### config.mk
export PLATFORM = asap7
export DESIGN_NAME = wb_rr_arbiter
export DESIGN_NICKNAME = d
export VERILOG_FILES = /design/src/rtl/wb_rr_arbiter.sv
export SDC_FILE = /design/constraint.sdc
export NUM_CORES = 1
export LEC_CHECK = 0
export BUFFER_PORTS_ARGS = -buffer_cell BUFx2_ASAP7_75t_R
export CELL_PAD_IN_SITES_DETAIL_PLACEMENT = 0
export CELL_PAD_IN_SITES_GLOBAL_PLACEMENT = 1
export CORE_MARGIN = 0.75
export CORE_UTILIZATION = 25
export CORNER = WC
export DETAILED_ROUTE_END_ITERATION = 8
export GPL_TIMING_DRIVEN = 0
export HOLD_SLACK_MARGIN = 2.0
export PLACE_DENSITY = 0.87
export SLEW_MARGIN = 15
export SYNTH_ARGS = -nofsm -noshare
export SYNTH_HDL_FRONTEND = slang
export SYNTH_SLANG_ARGS = --single-unit
### constraint.sdc
# times in ps, capacitances in fF
create_clock -name wb_clk -period 770 [get_ports wb_clk]
set_clock_uncertainty 20 [all_clocks]
set_input_delay 38.5 -clock wb_clk [delete_from_list [all_inputs] [get_ports wb_clk]]
set_output_delay 38.5 -clock wb_clk [all_outputs]
set_load 0.5 [all_outputs]
### src/rtl/wb_rr_arbiter.sv
// wb_rr_arbiter: three-master round-robin Wishbone arbiter sharing one slave port.
// A grant is held for the whole transfer. The slave ack goes only to the granted master.
// A per-transfer watchdog aborts a transfer that the slave never acks.
module wb_rr_arbiter #(
  parameter int unsigned AW      = 32,
  parameter int unsigned DW      = 32,
  parameter int unsigned TIMEOUT = 255
) (
  input  logic            wb_clk,
  input  logic            wb_rst_n,
  // m0: CPU instruction bus
  input  logic [AW-1:0]   m0_adr,
  input  logic [DW-1:0]   m0_dat,
  input  logic [DW/8-1:0] m0_sel,
  input  logic            m0_we,
  input  logic            m0_cyc,
  output logic [DW-1:0]   m0_rdt,
  output logic            m0_ack,
  output logic            m0_err,
  // m1: CPU data bus
  input  logic [AW-1:0]   m1_adr,
  input  logic [DW-1:0]   m1_dat,
  input  logic [DW/8-1:0] m1_sel,
  input  logic            m1_we,
  input  logic            m1_cyc,
  output logic [DW-1:0]   m1_rdt,
  output logic            m1_ack,
  output logic            m1_err,
  // m2: auxiliary master (loader / debug)
  input  logic [AW-1:0]   m2_adr,
  input  logic [DW-1:0]   m2_dat,
  input  logic [DW/8-1:0] m2_sel,
  input  logic            m2_we,
  input  logic            m2_cyc,
  output logic [DW-1:0]   m2_rdt,
  output logic            m2_ack,
  output logic            m2_err,
  // Shared slave port
  output logic [AW-1:0]   s_adr,
  output logic [DW-1:0]   s_dat,
  output logic [DW/8-1:0] s_sel,
  output logic            s_we,
  output logic            s_cyc,
  input  logic [DW-1:0]   s_rdt,
  input  logic            s_ack,
  output logic [2:0]      grant
);

  // Counter is at least one bit wide so a disabled watchdog still elaborates.
  localparam int unsigned   CW      = (TIMEOUT > 0) ? $clog2(TIMEOUT + 1) : 1;
  localparam logic [CW-1:0] CntLast = (TIMEOUT > 0) ? CW'(TIMEOUT - 1) : '0;
  localparam logic [CW-1:0] CntMax  = CW'(TIMEOUT);

  typedef enum logic {StIdle, StBusy} state_e;

  state_e        r_state;
  logic [2:0]    r_grant;
  logic [1:0]    r_idx;
  logic [1:0]    r_last;
  logic [CW-1:0] r_cnt;
  logic [2:0]    r_err;

  logic [2:0]    w_cyc;
  logic          w_gnt_cyc;
  logic          w_timeout;
  logic [1:0]    w_cand0;
  logic [1:0]    w_cand1;
  logic [1:0]    w_cand2;
  logic [1:0]    w_pick;

  function automatic logic [1:0] next_idx(input logic [1:0] i);
    return (i == 2'd2) ? 2'd0 : i + 2'd1;
  endfunction

  assign w_cyc     = {m2_cyc, m1_cyc, m0_cyc};
  assign w_gnt_cyc = |(w_cyc & r_grant);
  assign w_timeout = (TIMEOUT != 0) && (r_cnt == CntLast);

  // Rotating priority: the search starts one past the last master served.
  always_comb begin
    w_cand0 = next_idx(r_last);
    w_cand1 = next_idx(w_cand0);
    w_cand2 = r_last;
    if (w_cyc[w_cand0]) begin
      w_pick = w_cand0;
    end else if (w_cyc[w_cand1]) begin
      w_pick = w_cand1;
    end else begin
      w_pick = w_cand2;
    end
  end

  // Forward the granted master's request; all zero while nothing is granted.
  always_comb begin
    s_adr = '0;
    s_dat = '0;
    s_sel = '0;
    s_we  = 1'b0;
    unique case (r_grant)
      3'b001: begin
        s_adr = m0_adr;
        s_dat = m0_dat;
        s_sel = m0_sel;
        s_we  = m0_we;
      end
      3'b010: begin
        s_adr = m1_adr;
        s_dat = m1_dat;
        s_sel = m1_sel;
        s_we  = m1_we;
      end
      3'b100: begin
        s_adr = m2_adr;
        s_dat = m2_dat;
        s_sel = m2_sel;
        s_we  = m2_we;
      end
      default: ;
    endcase
  end

  // Grant is cleared on the watchdog abort edge, so s_cyc drops with it.
  assign s_cyc = w_gnt_cyc;
  assign grant = r_grant;

  // Ack is combinational from the slave; grant is only non-zero while busy.
  assign m0_ack = r_grant[0] & s_ack;
  assign m1_ack = r_grant[1] & s_ack;
  assign m2_ack = r_grant[2] & s_ack;

  assign m0_err = r_err[0];
  assign m1_err = r_err[1];
  assign m2_err = r_err[2];

  assign m0_rdt = s_rdt;
  assign m1_rdt = s_rdt;
  assign m2_rdt = s_rdt;

  // Arbitration FSM: grant, round-robin pointer, watchdog counter and error pulse.
  always_ff @(posedge wb_clk or negedge wb_rst_n) begin
    if (!wb_rst_n) begin
      r_state <= StIdle;
      r_grant <= '0;
      r_idx   <= 2'd0;
      r_last  <= 2'd2;
      r_cnt   <= '0;
      r_err   <= '0;
    end else begin
      r_err <= '0;
      unique case (r_state)
        StIdle: begin
          if (|w_cyc) begin
            r_state <= StBusy;
            r_grant <= 3'b001 << w_pick;
            r_idx   <= w_pick;
            r_cnt   <= '0;
          end
        end
        StBusy: begin
          if (s_ack) begin
            // Ack wins over a coincident timeout.
            r_state <= StIdle;
            r_grant <= '0;
            r_last  <= r_idx;
          end else if (!w_gnt_cyc) begin
            // Master abort: no ack, no err.
            r_state <= StIdle;
            r_grant <= '0;
            r_last  <= r_idx;
          end else if (w_timeout) begin
            r_state <= StIdle;
            r_grant <= '0;
            r_last  <= r_idx;
            r_err   <= r_grant;
          end else if (r_cnt != CntMax) begin
            r_cnt <= r_cnt + 1'b1;
          end
        end
      endcase
    end
  end

endmodule

==> results of run 1 <==
metal layers:
| layer | vias up | wire length, µm | global-route usage (%) |
|---|---|---|---|
| M6 | 0 | 0 | 0 |
| M2 | 2716 | 667 | 22.3 |
| M5 | 0 | 275 | 6.16 |
| M4 | 279 | 338 | 4.82 |
| M1 | 2162 | - | - |
| M3 | 607 | 801 | 19.2 |
| M7 | - | 0 | 0 |
path summary, 6_finish.rpt:
kind / depth (start not counted) / end / slack, ps
setup / recovery: 7 / s_adr[27] / 182
hold / removal: 3 / r_cnt[7] / -2
setup reg to reg: 6 / r_cnt[1] / 277
hold reg to reg: 1 / r_idx[0] / 68
max in group asynchronous: 3 / r_last[1] / 661
min in group wb_clk: 3 / r_err[2] / 10
cells by family after synthesis:
family | share of synthesized area (%)
AO/OA/AOI/OAI | 49.4
buffers and inverters | 23.4
AND/OR/NAND/NOR | 10.8
flip-flops | 16.3
other | 0.0992
state kept, by name, indices dropped and copies added (netlist names):
signal	count
r_cnt	8
grant	3
r_err	3
r_idx	2
r_last	2
r_state	1
where the power goes:
part | switching (mW) | leakage [nW] | internal (mW)
sequential | 0.00808 | 39.3 | 0.0268
combinational | 0.0961 | 849 | 0.124
clock | 0.00757 | 6.36 | 0.00603
critical path, cell delays in order, from the launching register on:
cell and delay (ps):
DFFASRHQNx1_ASAP7_75t_R 88, BUFx2_ASAP7_75t_R 56, INVx1_ASAP7_75t_R 32, AND3x1_ASAP7_75t_R 77
BUFx2_ASAP7_75t_R 65, BUFx2_ASAP7_75t_R 55, AO22x1_ASAP7_75t_R 46, BUFx2_ASAP7_75t_R 29
cell usage after synthesis:
master / number
INVx1_ASAP7_75t_R: 19
AND3x1_ASAP7_75t_R: 8
AO31x2_ASAP7_75t_R: 1
OR4x1_ASAP7_75t_R: 3
AO21x1_ASAP7_75t_R: 5
OR2x2_ASAP7_75t_R: 2
OR5x1_ASAP7_75t_R: 1
OA22x2_ASAP7_75t_R: 1
DFFASRHQNx1_ASAP7_75t_R: 19
AND4x1_ASAP7_75t_R: 1
BUFx3_ASAP7_75t_R: 1
AO22x1_ASAP7_75t_R: 139
OR3x1_ASAP7_75t_R: 3
OAI21x1_ASAP7_75t_R: 3
OA211x2_ASAP7_75t_R: 6
AOI21x1_ASAP7_75t_R: 3
AND2x4_ASAP7_75t_R: 1
BUFx2_ASAP7_75t_R: 127
OA222x2_ASAP7_75t_R: 1
NOR2x1_ASAP7_75t_R: 10
NAND2x1_ASAP7_75t_R: 10
BUFx6f_ASAP7_75t_R: 1
AO221x1_ASAP7_75t_R: 1
TIEHIx1_ASAP7_75t_R: 1
OA21x2_ASAP7_75t_R: 4
NOR3x1_ASAP7_75t_R: 2
NAND3x1_ASAP7_75t_R: 1
OAI22x1_ASAP7_75t_R: 4
AND2x2_ASAP7_75t_R: 8
layout make-up:
| class | instances | area [µm²] |
|---|---|---|
| plain buffers | 129 | 9.49 |
| clock buffers | 3 | 0.306 |
| clock inverters | 1 | 0.0875 |
| fillers | 959 | 95.0 |
| inverters | 19 | 0.831 |
| multi-input cells | 218 | 26.5 |
| flip-flops and latches | 19 | 7.20 |
| well taps | 96 | 2.80 |
| tie cells | 19 | 0.831 |
| repair buffers | 390 | 28.4 |
stage by stage:
step,util [%],area [µm²],hold slack [ps]
6_report,44.6,76.5,-1.63
3_5_place_dp,44.3,75.9,45.2
2_1_floorplan,-,44.9,-24.3
4_1_cts,44.6,76.5,2.15
5_1_grt,44.6,76.5,3.97
3_3_place_gp,44.3,75.9,45.8
==> summary.txt, run 1 <==
Timing
  – Worst path setup slack after routing: 182 ps
  – Max-slew headroom at the worst pin: 60.4%
  – Final sum of negative setup slack: 0 ps
  – Final setup violation count: 0
  – Maximum achievable frequency: 1.70 GHz
  – Worst-margin pin slew: 127 ps
  – Final Hold Vio Count: 5
  – Pins over their slew limit: 0
  – Final hold slack: -1.63 ps
  – Period utilization: 76.3%
  – Shortest period the worst path allows: 588 ps
  – Unrepaired setup endpoints after global routing: no

Clocking
  – Number of buffers added for setup after CTS: 0
  – Clock buffer count from CTS: 3
  – Worst-Skew Late Latency: 75 ps
  – Number of buffers on the longest clock path: 2
  – CTS Root Buffer Type: BUFx4_ASAP7_75t_R
  – H-Tree Level Count: 1
  – Number of sinks handled by clock tree synthesis: 19
  – CTS tree: done
  – Clock transition at the register clock pins on the worst setup and hold paths after CTS: 36 ps
  – Cts-stage hold buffer count: 3
  – Post-CTS resize count: 0

Placement
  – Cells after DPL: 887
  – Port Buffer Count: 387
  – Final RePlAce weighted congestion: 0.608
  – Placement Setup Slack: 252 ps
  – Estimated wirelength of the detail-placed design: 1810 µm

Layout
  – Commonest non-fill, non-tap cell in the layout: BUFx2_ASAP7_75t_R
  – Ratio of cells with drive above 1 in the final layout: 68.5%
  – ANT cells: 0
  – Final Instance Count excl. Fillers: 894
  – Post-synthesis to final-layout area growth: 73.5%
  – Top library cells by usage in the layout, fill and taps aside: 517 x BUFx2_ASAP7_75t_R, 139 x AO22x1_ASAP7_75t_R, 19 x INVx1_ASAP7_75t_R, 19 x DFFASRHQNx1_ASAP7_75t_R, 19 x TIEHIx1_ASAP7_75t_R
  – Number of nets in the layout: 1044

Synth
  – Number of distinct standard cells referenced by the synthesized netlist: 29
  – Total number of yosys warnings: 1
  – Sequential cell area fraction in the yosys report: 16.3%
  – Synthesized area: 44.1 µm²
  – Cells taking the most area after synthesis: AO22x1_ASAP7_75t_R 41%, BUFx2_ASAP7_75t_R 21%, DFFASRHQNx1_ASAP7_75t_R 16%
  – Number of instances in the synthesized netlist: 386
  – Synth area leader: AO22x1_ASAP7_75t_R
  – Register bit count reported by yosys: 19
  – Post-synthesis area per instance: 0.114 µm²
  – Post-synth top area share: 41.4%

Floorplan
  – Die area: 218 µm²
  – FP Rows: 48
  – Vertical die dimension: 14.8 µm
  – Horiz. Die Dim: 14.8 µm
  – Initial standard-cell utilization of the core: 25.7%
  – Num ports: 420
  – Core Area: 171 µm²

Worst setup path
  – Crit path kind: register to primary output
  – CP Max Fanout: 10
  – R2r startpoint: r_cnt[4]
  – Critical path capture point type: primary output
  – Data required, critical path: 712 ps
  – Element type at the critical path start: register
  – Setup crit start: grant[0]
  – Arr. time, crit path: 529 ps

Routing
  – Number of detailed-route iterations in the first pass: 2
  – DR vias/cell: 6.45
  – Total length of routed wires: 2080 µm
  – Starting DRC count in detailed routing: 86
  – Routed length per instance: 2.33 µm
  – DRC errors left: 0
  – Vias after detailed routing: 5764
  – Number of routed nets with antenna violations: 0

GRT
  – Via count of the first global-routing pass: 5451
  – All-Layer GR Usage: 10.6%
  – Leftover overflow at the end of global routing: 0
  – Largest net degree at the start of global routing: 20
  – First-pass GRT wire length: 2920 µm

Status
  – Outcome: finished, violations left
  – Violations in the final reports: hold timing

Power
  – LEAKAGE: 895 nW
  – Peak ir drop on the vdd network: 0.828 mV
  – Power density normalized to cell area: 3520 mW/mm²
  – Total Power Consumption: 0.269 mW

Worst hold path
  – Min-delay worst type: input pin to asynchronous set/reset pin

Job
  – Max-cap violation count: 0
(Power assumes the default switching activity.)
==> run 2, diff against run 1 <==
--- a/config.mk
+++ b/config.mk
@@ -5,16 +5,17 @@
 export SDC_FILE = /design/constraint.sdc
 export NUM_CORES = 1
 export LEC_CHECK = 0
+export ABC_AREA = 1
 export BUFFER_PORTS_ARGS = -buffer_cell BUFx2_ASAP7_75t_R
 export CELL_PAD_IN_SITES_DETAIL_PLACEMENT = 0
 export CELL_PAD_IN_SITES_GLOBAL_PLACEMENT = 1
 export CORE_MARGIN = 0.75
-export CORE_UTILIZATION = 25
+export CORE_UTILIZATION = 21
 export CORNER = WC
 export DETAILED_ROUTE_END_ITERATION = 8
 export GPL_TIMING_DRIVEN = 0
 export HOLD_SLACK_MARGIN = 2.0
-export PLACE_DENSITY = 0.87
+export PLACE_DENSITY = 0.76
 export SLEW_MARGIN = 15
 export SYNTH_ARGS = -nofsm -noshare
 export SYNTH_HDL_FRONTEND = slang
==> constraint.sdc (replaced) <==
# times in ps, capacitances in fF
create_clock -name wb_clk -period 490 [get_ports wb_clk]
set_clock_uncertainty 20 [all_clocks]
set_input_delay 24.5 -clock wb_clk [delete_from_list [all_inputs] [get_ports wb_clk]]
set_output_delay 24.5 -clock wb_clk [all_outputs]
set_load 0.5 [all_outputs]
==> run 2 against run 1 <==
  * The flow now finishes without violations
  * Global-route usage fell by 1.1 points
  * Via count up 9.3%
  * Register-to-register slack got worse by 230 ps
==> summary.txt, run 2 <==
Floorplan
  – Horiz. Die Dim: 16.3 µm (was 14.8 µm)
  – Die area: 267 µm² (was 218 µm²)
  – Initial standard-cell utilization of the core: 21.5% (was 25.7%)
  – Vertical die dimension: 16.3 µm (was 14.8 µm)
  – FP Rows: 54 (was 48)
  – Num ports: 420 (unchanged)
  – Core Area: 216 µm² (was 171 µm²)

Layout
  – Area of all placed cells without fillers: 80.5 µm² (was 76.5 µm²)
  – End-of-flow core utilization: 37.3% (was 44.6%)
  – Post-synthesis to final-layout area growth: 73.9% (was 73.5%)
  – ANT cells: 0 (unchanged)
  – Top library cells by usage in the layout, fill and taps aside: 521 x BUFx2_ASAP7_75t_R, 69 x AND4x1_ASAP7_75t_R, 69 x AO221x1_ASAP7_75t_R (was 517 x BUFx2_ASAP7_75t_R, 139 x AO22x1_ASAP7_75t_R, 19 x INVx1_ASAP7_75t_R, 19 x DFFASRHQNx1_ASAP7_75t_R, 19 x TIEHIx1_ASAP7_75t_R)
  – Ratio of cells with drive above 1 in the final layout: 66.0% (was 68.5%)
  – Number of nets in the layout: 1088 (was 1044)
  – Final Instance Count excl. Fillers: 950 (was 894)
  – Fill cell count: 1203 (was 959)
  – Most flop-heavy register: r_cnt (unchanged)
  – Commonest non-fill, non-tap cell in the layout: BUFx2_ASAP7_75t_R (unchanged)
  – Max reg flops: 8 (unchanged)

GRT
  – Largest net degree at the start of global routing: 20 (unchanged)
  – Leftover overflow at the end of global routing: 0 (unchanged)
  – First-pass GRT wire length: 3250 µm (was 2920 µm)
  – Via count of the first global-routing pass: 5828 (was 5451)
  – All-Layer GR Usage: 9.56% (was 10.6%)

Timing
  – Worst-margin pin slew: 173 ps (was 127 ps)
  – Period utilization: 96.5%
  – Pins over their slew limit: 0 (unchanged)
  – Final Hold Vio Count: 0 (was 5)
  – Worst path setup slack after routing: 17.0 ps (was 182 ps)
  – Shortest period the worst path allows: 473 ps
  – Final setup violation count: 0 (unchanged)
  – Maximum achievable frequency: 2.11 GHz
  – Max-slew headroom at the worst pin: 46.0% (was 60.4%)
  – Unrepaired setup endpoints after global routing: no (unchanged)

Routing
  – Number of detailed-route iterations in the first pass: 6 (was 2)
  – Starting DRC count in detailed routing: 127 (was 86)
  – Vias after detailed routing: 6298 (was 5764)
  – Total length of routed wires: 2290 µm (was 2080 µm)
  – Routed length per instance: 2.41 µm (was 2.33 µm)
  – Number of routed nets with antenna violations: 0 (unchanged)
  – Routed length on M3: 921 µm (was 801 µm)
  – Wl on M2: 740 µm (was 667 µm)
  – DRC errors left: 0 (unchanged)
  – Routed M4 length: 361 µm (was 338 µm)
  – DR vias/cell: 6.63 (was 6.45)

Worst hold path
  – Min-delay worst type: input pin to register (was input pin to asynchronous set/reset pin)

Synth
  – Cells taking the most area after synthesis: AO221x1_ASAP7_75t_R 22%, BUFx2_ASAP7_75t_R 21%, DFFASRHQNx1_ASAP7_75t_R 16% (was AO22x1_ASAP7_75t_R 41%, BUFx2_ASAP7_75t_R 21%, DFFASRHQNx1_ASAP7_75t_R 16%)
  – Register bit count reported by yosys: 19 (unchanged)
  – Top cell types by occurrence after synthesis: 133 x BUFx2_ASAP7_75t_R, 69 x AND4x1_ASAP7_75t_R, 69 x AO221x1_ASAP7_75t_R (was 139 x AO22x1_ASAP7_75t_R, 127 x BUFx2_ASAP7_75t_R, 19 x DFFASRHQNx1_ASAP7_75t_R, 19 x INVx1_ASAP7_75t_R)
  – Synthesized area: 46.3 µm² (was 44.1 µm²)
  – Sequential cell area fraction in the yosys report: 15.6% (was 16.3%)
  – Fraction of synthesis flops using an asynchronous set or reset pin: 100% (unchanged)
  – Total number of yosys warnings: 1 (unchanged)
  – Top_reg_cell synth: DFFASRHQNx1_ASAP7_75t_R (unchanged)
  – Most frequently used cell type in the post-synthesis netlist: BUFx2_ASAP7_75t_R (was AO22x1_ASAP7_75t_R)
  – Number of instances in the synthesized netlist: 422 (was 386)
  – Post-synth top area share: 21.7% (was 41.4%)
  – Synth area leader: AO221x1_ASAP7_75t_R (was AO22x1_ASAP7_75t_R)
  – Post-synthesis area per instance: 0.110 µm² (was 0.114 µm²)
  – Number of distinct standard cells referenced by the synthesized netlist: 27 (was 29)

Worst setup path
  – Cell with the most instances on the worst path: BUFx6f_ASAP7_75t_R (was BUFx2_ASAP7_75t_R)
  – Ordered cell list for the critical path: BUFx6f > INVx4 > AND3x4 > BUFx6f > BUFx6f > AO221x1 > BUFx2 (was BUFx2 > INVx1 > AND3x1 > BUFx2 > BUFx2 > AO22x1 > BUFx2)
  – Data required, critical path: 446 ps (was 712 ps)
  – Buffers and inverters on the worst path: 5 (unchanged)
  – Crit path kind: register to primary output (unchanged)
  – Max stage delay cell, worst path: DFFASRHQNx1_ASAP7_75t_R (unchanged)
  – Critical path capture point type: primary output (unchanged)
  – Worst R2R Setup Slack: 44 ps (was 277 ps)
  – CP Max Fanout: 7 (was 10)
  – Element type at the critical path start: register (unchanged)
  – Arr. time, crit path: 428 ps (was 529 ps)
  – Kind of cell adding the most delay to the critical path: buffers and inverters (unchanged)
  – Slowest cell delay on critical path: 98 ps (was 88 ps)

Placement
  – Cells after DPL: 935 (was 887)
  – Estimated wirelength of the detail-placed design: 1980 µm (was 1810 µm)
  – Total cell area at the placement stage: 78.4 µm² (was 75.9 µm²)
  – Placement Setup Slack: -8.46 ps (was 252 ps)
  – Port Buffer Count: 387 (unchanged)
  – Final RePlAce weighted congestion: 0.580 (was 0.608)

Clocking
  – Clock transition at the register clock pins on the worst setup and hold paths after CTS: 35 ps (was 36 ps)
  – H-Tree Level Count: 1 (unchanged)
  – Clock buffer count from CTS: 3 (unchanged)
  – Number of sinks handled by clock tree synthesis: 19 (unchanged)
  – CTS tree: done (unchanged)
  – Worst-Skew Late Latency: 75 ps (about the same)
  – Number of buffers on the longest clock path: 2 (unchanged)
  – CTS Root Buffer Type: BUFx4_ASAP7_75t_R (unchanged)

Job
  – Max-cap violation count: 0 (unchanged)

Power
  – Peak ir drop on the vdd network: 1.78 mV (was 0.828 mV)
  – LEAKAGE: 970 nW (was 895 nW)
  – Power density normalized to cell area: 6570 mW/mm² (was 3520 mW/mm²)
  – Total Power Consumption: 0.529 mW (was 0.269 mW)

Status
  – Outcome: finished, final reports clean (was finished, violations left)
-- run 2: stage by stage --
step	setup TNS, ps	hold WS, ps
floorplan	0	-38.3
global placement	-7.09	32.5
detailed placement	-20.1	32.9
CTS	0	8.26
global route	0	9.69
finish	0	9.16
-- run 2: report_power, final --
part           leakage [nW]  switching [mW]  total (mW)  internal [mW]
registers              38.7         0.00928      0.0504         0.0411
clock network          9.19          0.0115      0.0268         0.0153
logic                   922           0.218       0.451          0.232
-- run 2: repair_timing --
item,4_1_cts,5_1_grt
endpoints found under the hold margin,23,0
setup buffers,5,1
endpoints found under the setup margin,69,13
hold buffers,6,0
pin swaps,0,2
cloned,0,0
resized for setup,18,6
-- run 2: cell families after synthesis --
group / after synthesis / share of synthesized area [%]
flops: 19 / 15.6
other cells: 1 / 0.0945
simple gates: 129 / 27.3
buf+inv: 162 / 24.8
compound gates: 111 / 32.3
-- run 2: final timing paths --
| kind | start | end | depth (start not counted) |
|---|---|---|---|
| max | grant[0] | s_sel[0] | 7 |
| min | s_ack | r_err[2] | 4 |
| max reg2reg | r_state | r_cnt[3] | 7 |
| min reg2reg | r_cnt[7] | r_cnt[7] | 1 |
| max in group asynchronous | wb_rst_n | r_last[1] | 4 |
| min in group asynchronous | wb_rst_n | r_err[2] | 4 |
-- run 2: tightest hold or removal path: stages --
cell and delay [ps]:
BUFx2_ASAP7_75t_R 19, BUFx2_ASAP7_75t_R 27, AOI21x1_ASAP7_75t_R 26, AND3x1_ASAP7_75t_R 33
-- run 2: cell type report --
class,instances,area [µm²],area share (%)
Timing Repair Buffer,399,29.2,36.3
Multi-Input combinational cell,240,27.8,34.5
Buffer,135,10.4,12.9
Sequential cell,19,7.20,8.95
Tap cell,108,3.15,3.91
Inverter,26,1.40,1.74
Tie cell,19,0.831,1.03
Clock buffer,4,0.510,0.634
-- run 2: routing by layer --
metal  part of all wire (%)  track usage, %
M3                       40            17.4
M4                       16            4.97
M6                        0               0
M2                       32            19.9
M5                       12            5.00
M7                        0               0
==> run 3, diff against run 2 <==
--- a/config.mk
+++ b/config.mk
@@ -6,7 +6,7 @@
 export NUM_CORES = 1
 export LEC_CHECK = 0
 export ABC_AREA = 1
-export BUFFER_PORTS_ARGS = -buffer_cell BUFx2_ASAP7_75t_R
+export BUFFER_PORTS_ARGS = -buffer_cell BUFx4_ASAP7_75t_R
 export CELL_PAD_IN_SITES_DETAIL_PLACEMENT = 0
 export CELL_PAD_IN_SITES_GLOBAL_PLACEMENT = 1
 export CORE_MARGIN = 0.75
==> run 3 against run 2 <==
  * Cell count increased by 0.42%
  * Utilization increased by 5.6 points
  * Sequential power decreased by 2%
  * Non-clock buffer count increased by 4
  * Routed wire length increased by 4.3%
  * Critical endpoint is now s_dat[28]
  * Largest cell class unchanged
==> summary.txt, run 3 (synthesis gave the netlist of run 2 again) <==
Worst setup path
  – Max stage delay cell, worst path: DFFASRHQNx1_ASAP7_75t_R (unchanged)
  – Slowest cell delay on critical path: 97 ps (was 98 ps)
  – Data required, critical path: 446 ps (about the same)
  – CP Max Fanout: 15 (was 7)
  – Cell with the most instances on the worst path: BUFx6f_ASAP7_75t_R (unchanged)
  – Worst R2R Setup Slack: 41 ps (was 44 ps)
  – Crit path kind: register to primary output (unchanged)
  – Path depth of the worst reg2reg path: 7 (unchanged)
  – R2r startpoint: r_state (unchanged)
  – Arr. time, crit path: 439 ps (was 428 ps)
  – Element type at the critical path start: register (unchanged)
  – Capturing point of the worst reg2reg path: r_cnt[3] (unchanged)
  – Critical path capture point type: primary output (unchanged)
  – Ordered cell list for the critical path: BUFx6f > BUFx6f > AND3x4 > BUFx4f > AO221x1 > BUFx4 (was BUFx6f > INVx4 > AND3x4 > BUFx6f > BUFx6f > AO221x1 > BUFx2)

Floorplan
  – Num ports: 420 (unchanged)
  – Vertical die dimension: 16.3 µm (unchanged)
  – FP Rows: 54 (unchanged)
  – Initial standard-cell utilization of the core: 21.5% (unchanged)
  – Horiz. Die Dim: 16.3 µm (unchanged)
  – Die area: 267 µm² (unchanged)
  – Core Area: 216 µm² (unchanged)

Timing
  – Max-slew headroom at the worst pin: 45.6% (was 46.0%)
  – Worst-margin pin slew: 174 ps (was 173 ps)
  – Pins over their slew limit: 0 (unchanged)
  – Final hold slack: 16.6 ps (was 9.16 ps)
  – Worst path setup slack after routing: 6.33 ps (was 17.0 ps)
  – Shortest period the worst path allows: 484 ps (was 473 ps)
  – Period utilization: 98.7% (was 96.5%)
  – Unrepaired setup endpoints after global routing: yes (was no)
  – Final Hold Vio Count: 0 (unchanged)
  – Maximum achievable frequency: 2.07 GHz (was 2.11 GHz)
  – Final setup violation count: 0 (unchanged)

Clocking
  – H-Tree Level Count: 1 (unchanged)
  – CTS tree: done (unchanged)
  – Number of buffers on the longest clock path: 2 (unchanged)
  – Clock transition at the register clock pins on the worst setup and hold paths after CTS: 36 ps (was 35 ps)
  – Number of sinks handled by clock tree synthesis: 19 (unchanged)
  – Clock buffer count from CTS: 3 (unchanged)
  – Worst-Skew Late Latency: 76 ps (was 75 ps)
  – CTS Root Buffer Type: BUFx4_ASAP7_75t_R (unchanged)

Placement
  – Final RePlAce weighted congestion: 0.572 (was 0.580)
  – Cells after DPL: 935 (unchanged)
  – Port Buffer Count: 387 (unchanged)
  – Estimated wirelength of the detail-placed design: 2060 µm (was 1980 µm)
  – Placement Setup Slack: -12.3 ps (was -8.46 ps)

Routing
  – DR vias/cell: 6.53 (was 6.63)
  – Vias after detailed routing: 6225 (was 6298)
  – DRC errors left: 0 (unchanged)
  – Starting DRC count in detailed routing: 197 (was 127)
  – Routed length per instance: 2.50 µm (was 2.41 µm)
  – Number of routed nets with antenna violations: 0 (unchanged)
  – Total length of routed wires: 2390 µm (was 2290 µm)
  – Number of detailed-route iterations in the first pass: 6 (unchanged)

Power
  – Peak ir drop on the vdd network: 2.09 mV (was 1.78 mV)
  – Power density normalized to cell area: 6600 mW/mm² (was 6570 mW/mm²)
  – LEAKAGE: 1330 nW (was 970 nW)

Job
  – Max-cap violation count: 0 (unchanged)

Worst hold path
  – Number of instances on the worst hold path: 4 (unchanged)
  – Min-Delay Startpoint: s_ack (unchanged)
  – Endpoint with the worst hold slack: r_err[2] (unchanged)
  – Min-delay worst type: input pin to register (unchanged)

Layout
  – Number of nets in the layout: 1092 (was 1088)
  – Fill cell count: 1143 (was 1203)
  – ANT cells: 0 (unchanged)
  – Area used by sequential logic in the layout: 7.20 µm² (unchanged)
  – Ratio of cells with drive above 1 in the final layout: 66.2% (was 66.0%)
  – Top library cells by usage in the layout, fill and taps aside: 390 x BUFx4_ASAP7_75t_R, 120 x BUFx2_ASAP7_75t_R, 69 x AND4x1_ASAP7_75t_R, 69 x AO221x1_ASAP7_75t_R, 25 x OAI21x1_ASAP7_75t_R (was 521 x BUFx2_ASAP7_75t_R, 69 x AND4x1_ASAP7_75t_R, 69 x AO221x1_ASAP7_75t_R)
  – Final Instance Count excl. Fillers: 954 (was 950)
  – Most flop-heavy register: r_cnt (unchanged)
  – Post-synthesis to final-layout area growth: 100% (was 73.9%)
  – Max reg flops: 8 (unchanged)
  – Total area of multi-input combinational cells: 27.8 µm² (unchanged)
  – Commonest non-fill, non-tap cell in the layout: BUFx4_ASAP7_75t_R (was BUFx2_ASAP7_75t_R)

GRT
  – Largest net degree at the start of global routing: 20 (unchanged)
  – Leftover overflow at the end of global routing: 0 (unchanged)
  – Via count of the first global-routing pass: 5781 (was 5828)
  – All-Layer GR Usage: 10.1% (was 9.56%)
  – First-pass GRT wire length: 3380 µm (was 3250 µm)

Status
  – Outcome: finished, final reports clean (unchanged)
==> run 3: cell count changes in the layout (fill, tap and decap cells not counted) <==
cell	change
BUFx2_ASAP7_75t_R	-401
INVx4_ASAP7_75t_R	-1
INVx3_ASAP7_75t_R	+1
BUFx3_ASAP7_75t_R	+12
BUFx12f_ASAP7_75t_R	+1
BUFx4_ASAP7_75t_R	+387
BUFx4f_ASAP7_75t_R	+5
==> run 3: worst max-delay path: cells and delay by family, from the launching register on <==
family          cells  cell delay (ps)
compound gates      1               52
buf+inv             4              154
simple gates        1               53
flops               1               97
==> run 3: final cells by class <==
type,count,share of cell area (%)
tap,108,3.40
clock buffer,4,0.551
inverter,26,1.50
timing repair buffer,403,44.1
buffer,135,11.8
sequential,19,7.78
multi-input combinational,240,30.0
tie,19,0.897
==> run 3: metal layers <==
metal | GRT usage [%] | up-vias | wire [µm]
M4 | 5.99 | 258 | 400
M3 | 17.9 | 607 | 955
M7 | 0 | - | 0
M6 | 0 | 0 | 0
M1 | - | 2337 | -
M2 | 20.6 | 3023 | 756
M5 | 5.33 | 0 | 275
==> run 3: worst max path at each step <==
stage | from | endpoint
finish | grant[0] | s_dat[28]
global route | grant[0] | s_adr[26]
CTS | grant[0] | s_adr[26]
detailed placement | grant[0] | s_adr[26]
global placement | grant[0] | s_adr[26]
floorplan | r_state | r_cnt[0]
==> run 3: timing repair <==
action	in CTS	in global routing
endpoints found under the hold margin	23	0
hold buffers	6	0
pin swaps	0	1
setup buffers	8	2
resized for setup	23	21
endpoints found under the setup margin	69	58
==> run 3: power by group <==
group	leakage, nW	total (mW)	internal (mW)	switching (mW)
Sequential	38.7	0.0496	0.0411	0.00850
Clock	9.19	0.0271	0.0153	0.0118
Combinational	1280	0.535	0.313	0.221
Total	1330	0.612	0.369	0.241
==> run 3: metrics by stage <==
stage                     TNS (ps)  power, mW  area (µm²)  util, %
after CTS                   -0.772      0.606        91.9     42.6
final                            0      0.612        92.6     42.9
after global placement       -23.9      0.561        89.7     41.6
after detailed placement     -60.1      0.559        89.7     41.6
after floorplan                  0      0.317        47.1        -
after global routing         -10.1      0.640        92.6     42.9
